$ cat src/rtl/pipe_ctrl_pkg.sv
`default_nettype none
// +----------------------------------------------------------------------------+
// | pipe_ctrl_pkg: shared constants and FSM encoding for the pipeline control |
// | Revision: 1.0                                                              |
// +----------------------------------------------------------------------------+
package pipe_ctrl_pkg;

  localparam logic [31:0] INST_NOP         = 32'h0000_0013;
  localparam logic [31:0] ZERO_WORD        = 32'h0000_0000;
  localparam int          HOLD_TIMEOUT_DEF = 256;

  typedef enum logic [1:0] {
    ST_RUN   = 2'd0,
    ST_HOLD  = 2'd1,
    ST_JPEND = 2'd2
  } state_e;

endpackage
`default_nettype wire

$ cat src/rtl/pipe_ctrl_sat_counter.sv
`default_nettype none
// +----------------------------------------------------------------------------+
// | sat_counter: up-counter with increment enable that sticks at all-ones     |
// | Revision: 1.0                                                              |
// +----------------------------------------------------------------------------+
module sat_counter #(
  parameter int WIDTH = 32
) (
  input  logic             clk,
  input  logic             rst_n,
  input  logic             inc_i,
  output logic [WIDTH-1:0] count_o
);

  logic [WIDTH-1:0] cnt_q;
  logic [WIDTH-1:0] cnt_d;

  always_comb begin
    cnt_d = cnt_q;
    if (inc_i && (cnt_q != '1)) begin
      cnt_d = cnt_q + WIDTH'(1);
    end
  end

  always_ff @(posedge clk or negedge rst_n) begin
    if (!rst_n) begin
      cnt_q <= '0;
    end else begin
      cnt_q <= cnt_d;
    end
  end

  assign count_o = cnt_q;

endmodule
`default_nettype wire

$ cat src/rtl/pipe_ctrl.sv
`default_nettype none
// +----------------------------------------------------------------------------+
// | pipe_ctrl: pipeline hold/flush control, deferred jumps, bus-hold timeout   |
// | Revision: 1.0                                                              |
// +----------------------------------------------------------------------------+
module pipe_ctrl
  import pipe_ctrl_pkg::*;
#(
  parameter int HOLD_TIMEOUT = HOLD_TIMEOUT_DEF,
  parameter int CNT_W        = 32
) (
  input  logic             clk,
  input  logic             rst_n,
  input  logic             jump_en_i,
  input  logic [31:0]      jump_addr_i,
  input  logic             bus_hold_i,
  input  logic             div_busy_i,
  input  logic             ex_is_load_i,
  input  logic             ex_reg_we_i,
  input  logic [4:0]       ex_reg_waddr_i,
  input  logic [4:0]       id_rs1_raddr_i,
  input  logic [4:0]       id_rs2_raddr_i,
  input  logic             id_rs1_used_i,
  input  logic             id_rs2_used_i,
  output logic             jump_en_o,
  output logic [31:0]      jump_addr_o,
  output logic             hold_pc_o,
  output logic             hold_if_id_o,
  output logic             hold_id_ex_o,
  output logic             flush_if_id_o,
  output logic             flush_id_ex_o,
  output logic             hold_timeout_o,
  output logic [CNT_W-1:0] stall_cnt_o
);

  localparam int                HCNT_W    = $clog2(HOLD_TIMEOUT + 1);
  localparam logic [HCNT_W-1:0] HCNT_MAX  = HCNT_W'(HOLD_TIMEOUT);
  localparam logic [HCNT_W-1:0] HCNT_LAST = HCNT_W'(HOLD_TIMEOUT - 1);

  state_e              state_q,     state_d;
  logic [31:0]         pend_addr_q, pend_addr_d;
  logic [HCNT_W-1:0]   hold_cnt_q,  hold_cnt_d;
  logic                timeout_q,   timeout_d;
  logic                load_use;

  assign load_use = ex_is_load_i && ex_reg_we_i && (ex_reg_waddr_i != 5'd0) &&
                    ((id_rs1_used_i && (id_rs1_raddr_i == ex_reg_waddr_i)) ||
                     (id_rs2_used_i && (id_rs2_raddr_i == ex_reg_waddr_i)));

  // Outputs are forced quiet while reset is asserted. The HOLD release cycle
  // behaves exactly like RUN, so only JPEND needs its own branch.
  always_comb begin
    jump_en_o     = 1'b0;
    jump_addr_o   = ZERO_WORD;
    hold_pc_o     = 1'b0;
    hold_if_id_o  = 1'b0;
    hold_id_ex_o  = 1'b0;
    flush_if_id_o = 1'b0;
    flush_id_ex_o = 1'b0;
    if (rst_n) begin
      if (bus_hold_i) begin
        hold_pc_o    = 1'b1;
        hold_if_id_o = 1'b1;
        hold_id_ex_o = 1'b1;
      end else if (state_q == ST_JPEND) begin
        jump_en_o     = 1'b1;
        jump_addr_o   = pend_addr_q;
        flush_if_id_o = 1'b1;
        flush_id_ex_o = 1'b1;
      end else if (jump_en_i) begin
        jump_en_o     = 1'b1;
        jump_addr_o   = jump_addr_i;
        flush_if_id_o = 1'b1;
        flush_id_ex_o = 1'b1;
      end else if (load_use) begin
        hold_pc_o     = 1'b1;
        hold_if_id_o  = 1'b1;
        flush_id_ex_o = 1'b1;
      end else if (div_busy_i) begin
        hold_pc_o    = 1'b1;
        hold_if_id_o = 1'b1;
        hold_id_ex_o = 1'b1;
      end
    end
  end

  always_comb begin
    state_d     = state_q;
    pend_addr_d = pend_addr_q;
    case (state_q)
      ST_RUN: begin
        if (bus_hold_i) begin
          if (jump_en_i) begin
            state_d     = ST_JPEND;
            pend_addr_d = jump_addr_i;
          end else begin
            state_d = ST_HOLD;
          end
        end
      end
      ST_HOLD: begin
        if (!bus_hold_i) begin
          state_d = ST_RUN;
        end else if (jump_en_i) begin
          state_d     = ST_JPEND;
          pend_addr_d = jump_addr_i;
        end
      end
      ST_JPEND: begin
        if (!bus_hold_i) begin
          state_d = ST_RUN;
        end
      end
      default: state_d = ST_RUN;
    endcase
  end

  // The flag arms while the counter sits one below the limit, so it becomes
  // visible right after the HOLD_TIMEOUT-th consecutive hold cycle.
  always_comb begin
    hold_cnt_d = '0;
    if (bus_hold_i) begin
      hold_cnt_d = (hold_cnt_q == HCNT_MAX) ? hold_cnt_q : hold_cnt_q + HCNT_W'(1);
    end
    timeout_d = timeout_q || (bus_hold_i && (hold_cnt_q == HCNT_LAST));
  end

  always_ff @(posedge clk or negedge rst_n) begin
    if (!rst_n) begin
      state_q     <= ST_RUN;
      pend_addr_q <= ZERO_WORD;
      hold_cnt_q  <= '0;
      timeout_q   <= 1'b0;
    end else begin
      state_q     <= state_d;
      pend_addr_q <= pend_addr_d;
      hold_cnt_q  <= hold_cnt_d;
      timeout_q   <= timeout_d;
    end
  end

  assign hold_timeout_o = timeout_q;

  sat_counter #(
    .WIDTH (CNT_W)
  ) u_stall_cnt (
    .clk     (clk),
    .rst_n   (rst_n),
    .inc_i   (hold_pc_o),
    .count_o (stall_cnt_o)
  );

endmodule
`default_nettype wire

$ cat config.mk
export PLATFORM = asap7
export DESIGN_NAME = pipe_ctrl
export DESIGN_NICKNAME = d
export VERILOG_FILES = /design/src/rtl/pipe_ctrl_pkg.sv /design/src/rtl/pipe_ctrl_sat_counter.sv /design/src/rtl/pipe_ctrl.sv
export SDC_FILE = /design/constraint.sdc
export NUM_CORES = 1
export LEC_CHECK = 0
export ABC_AREA = 1
export BUFFER_PORTS_ARGS = -buffer_cell BUFx3_ASAP7_75t_R
export CORE_MARGIN = 1
export CORE_UTILIZATION = 57
export CORNER = BC
export DETAILED_ROUTE_END_ITERATION = 12
export GPL_ROUTABILITY_DRIVEN = 0
export GPL_TIMING_DRIVEN = 0
export PLACE_DENSITY = 0.83
export SYNTH_ARGS = -nofsm -noshare
export SYNTH_HDL_FRONTEND = slang
export SYNTH_HIERARCHICAL = 1
export SYNTH_MINIMUM_KEEP_SIZE = 0
export SYNTH_SLANG_ARGS = --single-unit
export TNS_END_PERCENT = 1
$ cat constraint.sdc
# times in ps, capacitances in fF
create_clock -name clk -period 380 [get_ports clk]
set_clock_uncertainty 5 [all_clocks]
set_input_delay 114 -clock clk [delete_from_list [all_inputs] [get_ports clk]]
set_output_delay 114 -clock clk [all_outputs]
set_load 1 [all_outputs]
# ---- Word-level counts from Yosys, hierarchy flattened
# Cells that the tools add are included.
dict set report word_totals {
  regBits 76
  latch_bits 0
  mem_bits_rw 0
  rom_bits 0
  in_bits 56
  output_inout_bits 71
  word_cells 64
  n_memories 0
}
dict set report op_classes {
  add_sub_neg 2
  mul 0
  div 0
  n_lt_le_gt_ge 0
  eq_ne 11
  shifts 0
  n_mux 32
  n_bitwise 0
  n_reduce_logical 14
}
# cell n
set ops {}
lappend ops {{2-to-1 mux 32 bit} 4}
lappend ops {{adder 32 x 1 -> 32 bit (second input constant)} 1}
lappend ops {{!= test 32 bit (second input constant)} 1}
lappend ops {{2-to-1 mux 1 bit} 20}
lappend ops {{2-to-1 mux 9 bit} 2}
lappend ops {{equality test 5 bit} 2}
lappend ops {{2-to-1 mux 2 bit} 5}
lappend ops {{adder 9 x 1 -> 9 bit (second input constant)} 1}
lappend ops {{equality test 9 x 8 -> 1 bit (second input constant)} 1}
lappend ops {{equality test 9 bit (second input constant)} 1}
lappend ops {{logical AND 1 bit} 7}
lappend ops {{!= test 2 bit (second input constant)} 3}
lappend ops {{case mux 2 bit (3 select lines)} 1}
lappend ops {{AND reduction 3 bit} 2}
lappend ops {{nonzero test 5 bit} 1}
lappend ops {{!= test 3 bit (second input constant)} 1}
lappend ops {{equality test 2 x 1 -> 1 bit (second input constant)} 1}
lappend ops {{equality test 2 bit (second input constant)} 1}
lappend ops {{logical NOT 2 bit} 1}
lappend ops {{logical OR 1 bit} 2}
lappend ops {{OR reduction 2 bit} 1}

# ---- Longest topological paths before layout
# Gate-level depths: netlist of the first run.
dict set report depth {
  ltp_word 10
  mapped_depth 14
  ltp_nobuf 13
}

# ---- Modules after synthesis
# The synthesis of the first run kept the hierarchy.
# mod instances cells_each area_each_um2 seq_area_each_um2
set modules_own_cells {}
lappend modules_own_cells {pipe_ctrl 1 341 42.267 16.680}
lappend modules_own_cells {sat_counter 1 297 39.191 12.131}

# ---- Worst setup path before layout of the first run
# OpenSTA, ideal clock, no wires.
dict set report synth_path {
  kind {in2reg}
  from {in id_rs1_raddr_i[1]}
  to {reg u_stall_cnt.cnt_q[13] (netlist: u_stall_cnt/count_o[13])}
  setup_time_ps 14.7
  arrival_ps 333.6
  required_ps 360.3
  path_slack_ps 26.7
  stages 14
  path_buffers 1
  cell_sequence {XNOR2x2 > NAND2x1 > NOR2x1 > NAND2x1 > AOI21x1 > OAI21x1 > AOI21x1 > BUFx6f > INVx1 > NOR2x1 > NAND2x1 > NOR2x1 > NAND2x2 > XOR2x2}
}
dict set report synth_via {
  elab_chain_len 10
}
# item line_no
set synth_lines {}
lappend synth_lines {{start, declared} pipe_ctrl.sv:21} ;# input logic [4:0] id_rs1_raddr_i,
lappend synth_lines {{equality test 5 bit} pipe_ctrl.sv:47} ;# ((id_rs1_used_i && (id_rs1_raddr_i == ex_reg_waddr_i)) ||
lappend synth_lines {{logical AND 1 bit} pipe_ctrl.sv:47}
lappend synth_lines {{logical OR 1 bit} pipe_ctrl.sv:47}
lappend synth_lines {{logical AND 1 bit} pipe_ctrl.sv:46} ;# assign load_use = ex_is_load_i && ex_reg_we_i && (ex_reg_waddr_i != 5'd0) &&
lappend synth_lines {{2-to-1 mux 1 bit (5 in a row)} -}
lappend synth_lines {{net hold_if_id_o} pipe_ctrl.sv:28} ;# output logic hold_if_id_o,
lappend synth_lines {{logical AND 1 bit} pipe_ctrl_sat_counter.sv:20} ;# if (inc_i && (cnt_q != '1)) begin
lappend synth_lines {{end signal, assigned} pipe_ctrl_sat_counter.sv:29} ;# cnt_q <= cnt_d;
lappend synth_lines {{end, declared} pipe_ctrl_sat_counter.sv:15} ;# logic [WIDTH-1:0] cnt_q;
# The timed path passes the listed nets, and every way through them passes these cells.
# A chain may end at the register's enable or synchronous reset.

# ---- Final worst setup path of the first run
dict set report layout_path {
  from {in ex_reg_waddr_i[4]}
  to {out hold_pc_o}
}
dict set report layout_via {
  elab_chain_len 9
  elab_cells_between_ends 13
  cone_classes {2 x eq/ne; 5 x mux; 6 x reduce/logical}
}
# item line_no
set layout_lines {}
lappend layout_lines {{start, declared} pipe_ctrl.sv:20} ;# input logic [4:0] ex_reg_waddr_i,
lappend layout_lines {{equality test 5 bit (on tied branches)} {pipe_ctrl.sv:47, pipe_ctrl.sv:48}}
lappend layout_lines {{logical AND 1 bit (on tied branches)} {pipe_ctrl.sv:47, pipe_ctrl.sv:48}}
lappend layout_lines {{logical OR 1 bit} pipe_ctrl.sv:47}
lappend layout_lines {{logical AND 1 bit *} pipe_ctrl.sv:46}
lappend layout_lines {{2-to-1 mux 1 bit *} pipe_ctrl.sv:75} ;# end else if (load_use) begin
lappend layout_lines {{2-to-1 mux 1 bit *} pipe_ctrl.sv:70} ;# end else if (jump_en_i) begin
lappend layout_lines {{2-to-1 mux 1 bit *} pipe_ctrl.sv:65} ;# end else if (state_q == ST_JPEND) begin
lappend layout_lines {{2-to-1 mux 1 bit *} pipe_ctrl.sv:61} ;# if (bus_hold_i) begin
lappend layout_lines {{2-to-1 mux 1 bit *} pipe_ctrl.sv:60} ;# if (rst_n) begin
lappend layout_lines {{end, declared} pipe_ctrl.sv:27} ;# output logic hold_pc_o,
# Every way passes the cells marked *; elsewhere a longest branch is shown, timed or not.

==> results of run 1 <==
==> per-stage QoR <==
step	hold slack [ps]	power, W	setup TNS, ps	worst slack [ps]	cells
2_1_floorplan	31.0	0.000601	0	26.7	712
3_3_place_gp	32.3	0.000689	-1949	-65.1	924
3_5_place_dp	32.6	0.000694	-1966	-65.6	924
4_1_cts	33.0	0.000899	0	0.0544	940
5_1_grt	35.1	0.000930	0	4.20	946
6_report	33.1	0.000899	0	8.83	946
==> sequential cells by signal (all words and copies together) (netlist names) <==
register,count
state_q,2
hold_timeout_o,1
hold_cnt_q,9
u_stall_cnt/count_o,32
pend_addr_q,32
==> cells in the mapped netlist <==
cell type and instances:
INVx1 92, AND2x2 40, NOR2x2 12, AND2x4 2
NOR2x1 95, OR3x1 1, OR5x1 2, XNOR2x2 11
OR4x1 1, AO21x1 65, AND4x1 1, OR2x2 1
AO32x1 1, DFFASRHQNx1 76, OA211x2 4, TIEHIx1 2
INVx2 4, NAND2x2 24, XOR2x2 23, BUFx3 5
BUFx12f 2, BUFx4f 2, AND3x1 34, OA21x2 6
BUFx6f 4, NAND2x1 65, BUFx2 13, OAI21x1 17
AOI21x1 15, NOR3x1 11, NAND3x1 7
==> worst paths after layout <==
check,slack (ps),from,depth (start not counted),endpoint
worst max-delay path,9,ex_reg_waddr_i[4],10,hold_pc_o
worst min-delay path,33,hold_timeout_o$_DFF_PN0_,1,hold_timeout_o$_DFF_PN0_
worst max register to register,90,state_q[1]$_DFFE_PN0P_,12,u_stall_cnt/count_o[13]$_DFFE_PN0P_
worst min register to register,33,hold_timeout_o$_DFF_PN0_,1,hold_timeout_o$_DFF_PN0_
max in group asynchronous,290,rst_n,1,pend_addr_q[10]$_DFFE_PN0P_
min in group asynchronous,54,rst_n,1,u_stall_cnt/count_o[21]$_DFFE_PN0P_
==> critical path: stages <==
cell and delay [ps]:
BUFx3 13, XNOR2x2 25, NAND2x1 14, NOR2x1 11, NAND2x1 10, AOI21x1 9
OAI21x1 10, AOI21x1 13, BUFx2 18, BUFx3 12
==> power groups by stage <==
| stage | clock network (W) | registers, W | logic [W] |
|---|---|---|---|
| 3_3_place_gp | 0 | 0.000352 | 0.000338 |
| 3_5_place_dp | 0 | 0.000353 | 0.000341 |
| 6_report | 0.000208 | 0.000346 | 0.000346 |
| 4_1_cts | 0.000210 | 0.000346 | 0.000344 |
| 5_1_grt | 0.000221 | 0.000348 | 0.000361 |
| 2_1_floorplan | 0 | 0.000347 | 0.000254 |
==> area by class of cell <==
cell class	instances	share of cell area
Timing Repair Buffer	132	0.117
Inverter	96	0.0429
Multi-Input combinational cell	438	0.452
Buffer	26	0.0272
Clock inverter	5	0.00404
Tie cell	76	0.0329
Tap cell	86	0.0248
Sequential cell	76	0.285
Clock buffer	11	0.0131
==> logic make-up after synthesis <==
logic type                Yosys count  share of synthesized area
and+or+nand+nor                   296                      0.362
buffers and inverters             122                     0.0857
AOI/OAI and AO/OA                 108                      0.130
DFF                                76                      0.354
xor gates and xnor gates           34                     0.0669
other                               2                    0.00107
==> repair_timing <==
item,CTS,global route
cloned,0,2
gates resized for setup,9,6
setup buffers,0,4
endpoints found under the setup margin,36,31
pin swaps,0,1
==> per-layer routing <==
metal,share of wire,track usage,vias up
M1,-,-,2328
M2,0.35,0.224,3179
M3,0.50,0.220,345
M4,0.091,0.0325,90
M5,0.050,0.0443,0
M6,0,0,0
M7,0,0,-
==> impl_metrics.csv, run 1 <==
group,metric,value,unit
synthesis,yosys.area.top_type,"DFFASRHQNx1",
power_and_ir_drop,p_clk_frac,0.231,
sta,period_share,0.977,
finish,fin_area,101,sq um
floorplanning,dieArea,195,sq um
global_route,grt_max_degree,78,
synthesis,ys_warn_count,33,
detailed_routing,m2_length,597,microns
detailed_routing,drt-total-wl,1.69,mm
synthesis,postSynthCellCount,638,
clock_tree,clkTransAtPathRegs,19,ps
worst_setup_path,crit_arrival,252,ps
sta,rsz0062_at_grt,"false",
detailed_routing,vias_per_cell,6.28,
sta,clock.fmax,2690,MHz
worst_setup_path,start_kind,"input pin",
floorplanning,die_width,14.0,microns
finish,fillers,729,
power_and_ir_drop,comb_power_share,0.385,
sta,setup_viol,0,
finish,final_cell_mix,"BUFx3, NOR2x1, INVx1",
clock_tree,htreeDepth,3,
sta,hold_viol,0,
clock_tree,tritoncts,"built",
finish,ff_latch_area,28.8,sq um
synthesis,netlist.area_leader.share,0.354,
detailed_routing,detail_route.iter0.violations,95,
global_route,overflow,0,
finish,multi_input_area,45.6,sq um
sta,maxSlewHeadroom,0.837,
global_route,grt_pass1_vias,5789,
floorplanning,num_io_pins,127,
synthesis,syn_area_per_cell,0.128,sq um
clock_tree,cts_buffers,9,
clock_tree,root_buffer,"BUFx4",
power_and_ir_drop,cellLeakagePower,58.0,nW
worst_setup_path,required,261,ps
finish,nets,911,
placement,place_area,98.2,sq um
min_path,hp-class,"flip-flop to flip-flop",
worst_setup_path,end_kind,"primary output",
sta,max_slew.worst_pin.slew,52.3,ps
detailed_routing,vias,5942,
detailed_routing,m3_length,849,microns
sta,slew_violations,0,
detailed_routing,ant_nets,0,
finish,areaGrowthSynthToFinish,23.9,%
detailed_routing,drc,0,
detailed_routing,firstDrtPassIters,4,
detailed_routing,wl_per_cell,1.78,microns
worst_setup_path,critPathKind,"input pin to primary output",
job,drv_cap,0,
power_and_ir_drop,irDropWorstVdd,3.54,mV
finish,utilization,0.732,
placement,hpwl,1.35,mm
finish,n_antenna_cell,0,
synthesis,syn_area,81.5,sq um
clock_tree,clock_sinks,76,
global_route,grt_pass1_wl,2.67,mm
floorplanning,initial_utilization,0.591,
synthesis,synth.yosys.seq_area_share,0.354,
sta,period_needed,371,ps
synthesis,ys_top_cells_by_area,"DFFASRHQNx1, NOR2x1, AO21x1, NAND2x1, INVx1",
finish,layout_commonest_cell,"BUFx3",
worst_setup_path,path_max_fanout,3,
floorplanning,num_rows,43,
global_route,grt_util_all_layers,0.106,
floorplanning,core-area,138,sq um
finish,drive_above_1_share,0.352,
synthesis,synth.ff_latch_count,76,
power_and_ir_drop,power_density,8910,nW/um^2
clock_tree,clkLatencyLatePin,48,ps
power_and_ir_drop,switching_power,0.000340,W
power_and_ir_drop,p_seq_frac,0.384,
power_and_ir_drop,p_int,0.000559,W
clock_tree,hold_buffers,0,
clock_tree,ctsLongestPathBuffers,2,
placement,port-buffer-count,126,
synthesis,ys_types,31,
run_status,outcome,"finished, final reports clean",
floorplanning,die_y,14.0,microns
power_and_ir_drop,p_sw_frac,0.378,
detailed_routing,m4_wirelength,153,microns
(Power assumes the default switching activity.)
==> run 2: changes to the inputs <==
--- a/config.mk
+++ b/config.mk
@@ -16,7 +16,5 @@
 export PLACE_DENSITY = 0.83
 export SYNTH_ARGS = -nofsm -noshare
 export SYNTH_HDL_FRONTEND = slang
-export SYNTH_HIERARCHICAL = 1
-export SYNTH_MINIMUM_KEEP_SIZE = 0
 export SYNTH_SLANG_ARGS = --single-unit
 export TNS_END_PERCENT = 1
==> impl_metrics.csv, run 2 <==
group,metric,value,unit
run_status,outcome,"finished with violations",
run_status,violations,"negative setup slack",
finish,fin_area,99.8,sq um
synthesis,yosys.area.top_type,"DFFASRHQNx1",
clock_tree,ctsLongestPathBuffers,2,
synthesis,synth.ff_latch_count,76,
worst_setup_path,end_kind,"primary output",
finish,n_antenna_cell,0,
finish,final_cell_mix,"BUFx3, INVx1, DFFASRHQNx1, TIEHIx1, NOR2x1",
detailed_routing,vias,6176,
job,drv_cap,0,
synthesis,postSynthCellCount,629,
worst_setup_path,start_kind,"input pin",
finish,drive_above_1_share,0.333,
global_route,grt_util_all_layers,0.111,
placement,hpwl,1.29,mm
sta,hold_viol,0,
floorplanning,dieArea,191,sq um
synthesis,synth_commonest_cells,"INVx1, DFFASRHQNx1, NOR2x1",
synthesis,ys.flop_type,"DFFASRHQNx1",
detailed_routing,wl_per_cell,1.81,microns
power_and_ir_drop,cellLeakagePower,55.7,nW
sta,hold_slack,32.7,ps
min_path,hp-class,"flip-flop to flip-flop",
global_route,grt_max_degree,80,
floorplanning,num_rows,43,
synthesis,post_synth_xor_area_fraction,0.0584,
floorplanning,num_io_pins,127,
global_route,grt_pass1_wl,2.79,mm
detailed_routing,detail_route.iter0.violations,154,
clock_tree,cts_buffers,9,
synthesis,synth.yosys.seq_area_share,0.362,
sta,period_needed,385,ps
sta,setup_viol,26,
placement,port-buffer-count,125,
synthesis,synth_compound_area_frac,0.158,
synthesis,ys_warn_count,1,
power_and_ir_drop,power_density,7920,nW/um^2
synthesis,netlist.area_leader.share,0.362,
worst_setup_path,required,261,ps
detailed_routing,drt-total-wl,1.70,mm
worst_setup_path,crit_arrival,266,ps
synthesis,synth-simple-area-share,0.329,
clock_tree,root_buffer,"BUFx4",
floorplanning,core-area,137,sq um
detailed_routing,firstDrtPassIters,4,
sta,rsz0062_at_grt,"true",
synthesis,synth_comb_area_leader,"simple AND/OR/NAND/NOR gates",
clock_tree,clock_sinks,76,
clock_tree,tritoncts,"built",
synthesis,syn_area,79.6,sq um
detailed_routing,ant_nets,0,
floorplanning,initial_utilization,0.582,
sta,maxSlewHeadroom,0.666,
synthesis,ys_top_cells_by_area,"DFFASRHQNx1, NOR2x1, AO21x1, NAND2x1, NAND3x1",
floorplanning,die_y,13.8,microns
sta,clock.fmax,2600,MHz
placement,place_area,96.7,sq um
finish,layout_commonest_cell,"BUFx3",
global_route,overflow,0,
global_route,grt_pass1_vias,5945,
synthesis,synthAdderAreaFrac,0,
detailed_routing,vias_per_cell,6.58,
clock_tree,htreeDepth,3,
clock_tree,clkLatencyLatePin,48,ps
sta,setup_tns,-76.9,ps
detailed_routing,drc,0,
synthesis,ys_async_sr_fraction,1.00,
power_and_ir_drop,irDropWorstVdd,3.65,mV
worst_setup_path,critPathKind,"input pin to primary output",
sta,period_share,1.01,
sta,slew_violations,0,
floorplanning,die_width,13.8,microns
synthesis,syn_area_per_cell,0.127,sq um
worst_setup_path,path_max_fanout,79,
worst_setup_path,reg2reg_slack,107,ps
finish,areaGrowthSynthToFinish,25.4,%
synthesis,ys_types,33,
sta,fin_ws,-5.14,ps
synthesis,yosysMostFrequentCell,"INVx1",
finish,nets,903,
sta,max_slew.worst_pin.slew,107,ps
clock_tree,clkTransAtPathRegs,18,ps
run 2: per-layer routing:
| layer | track usage | wire length (microns) | share of wire |
|---|---|---|---|
| M7 | 0 | 0 | 0 |
| M6 | 0 | 0 | 0 |
| M5 | 0.0381 | 72 | 0.042 |
| M4 | 0.0394 | 192 | 0.11 |
| M3 | 0.229 | 869 | 0.51 |
| M2 | 0.235 | 568 | 0.33 |
run 2: stage by stage:
step	instances	util	setup WS [ps]	total power [W]
after detailed placement	915	0.707	-96.7	0.000558
after CTS	934	0.726	0.654	0.000788
after global placement	915	0.707	-97.5	0.000554
after floorplan	704	-	1.04	0.000487
after global routing	938	0.730	-4.17	0.000814
final	938	0.730	-5.14	0.000790
run 2: final cells by class:
class | count | area [sq um]
multi-input cells | 417 | 43.6
fillers | 700 | 36.9
flip-flops and latches | 76 | 28.8
repair buffers | 134 | 12.0
inverters | 100 | 4.56
tie cells | 76 | 3.32
plain buffers | 33 | 3.06
well taps | 86 | 2.51
clock buffers | 14 | 1.81
clock inverters | 2 | 0.160
run 2: final timing paths:
check | start | end | cells after the start
worst max-delay path | rst_n | jump_addr_o[18] | 9
worst min-delay path | hold_timeout_o$_DFF_PN0_ | hold_timeout_o$_DFF_PN0_ | 1
worst max register to register | state_q[1]$_DFFE_PN0P_ | u_stall_cnt.count_o[19]$_DFFE_PN0P_ | 11
worst min register to register | hold_timeout_o$_DFF_PN0_ | hold_timeout_o$_DFF_PN0_ | 1
max in group asynchronous | rst_n | pend_addr_q[31]$_DFFE_PN0P_ | 1
min in group asynchronous | rst_n | u_stall_cnt.count_o[1]$_DFFE_PN0P_ | 1
run 2: kinds of logic after synthesis:
| kind of cell | Yosys count |
|---|---|
| simple gates | 264 |
| buf+inv | 135 |
| xor+xnor | 29 |
| compound gates | 124 |
| flops | 76 |
| other cells | 1 |
run 2: timing repair:
item                       CTS  global route
setup buffers                4             5
hold buffers                 0             0
gates resized for setup     20             8
hold endpoints to repair     0             0
pin swaps                    4             8
setup endpoints to repair   37            34
run 2: where the power goes:
part	internal, W	leakage [nW]	total (W)	switching, W
logic	0.000136	45.9	0.000270	0.000134
registers	0.000259	8.20	0.000290	0.0000306
clock network	0.000122	1.60	0.000231	0.000109
run 2: worst max-delay path, stage by stage:
cell     delay, ps
BUFx16f         16
INVx5           15
NOR2x2          14
INVx2            9
NOR2x2          10
BUFx6f          17
BUFx12f         15
AND2x2          14
BUFx3           12
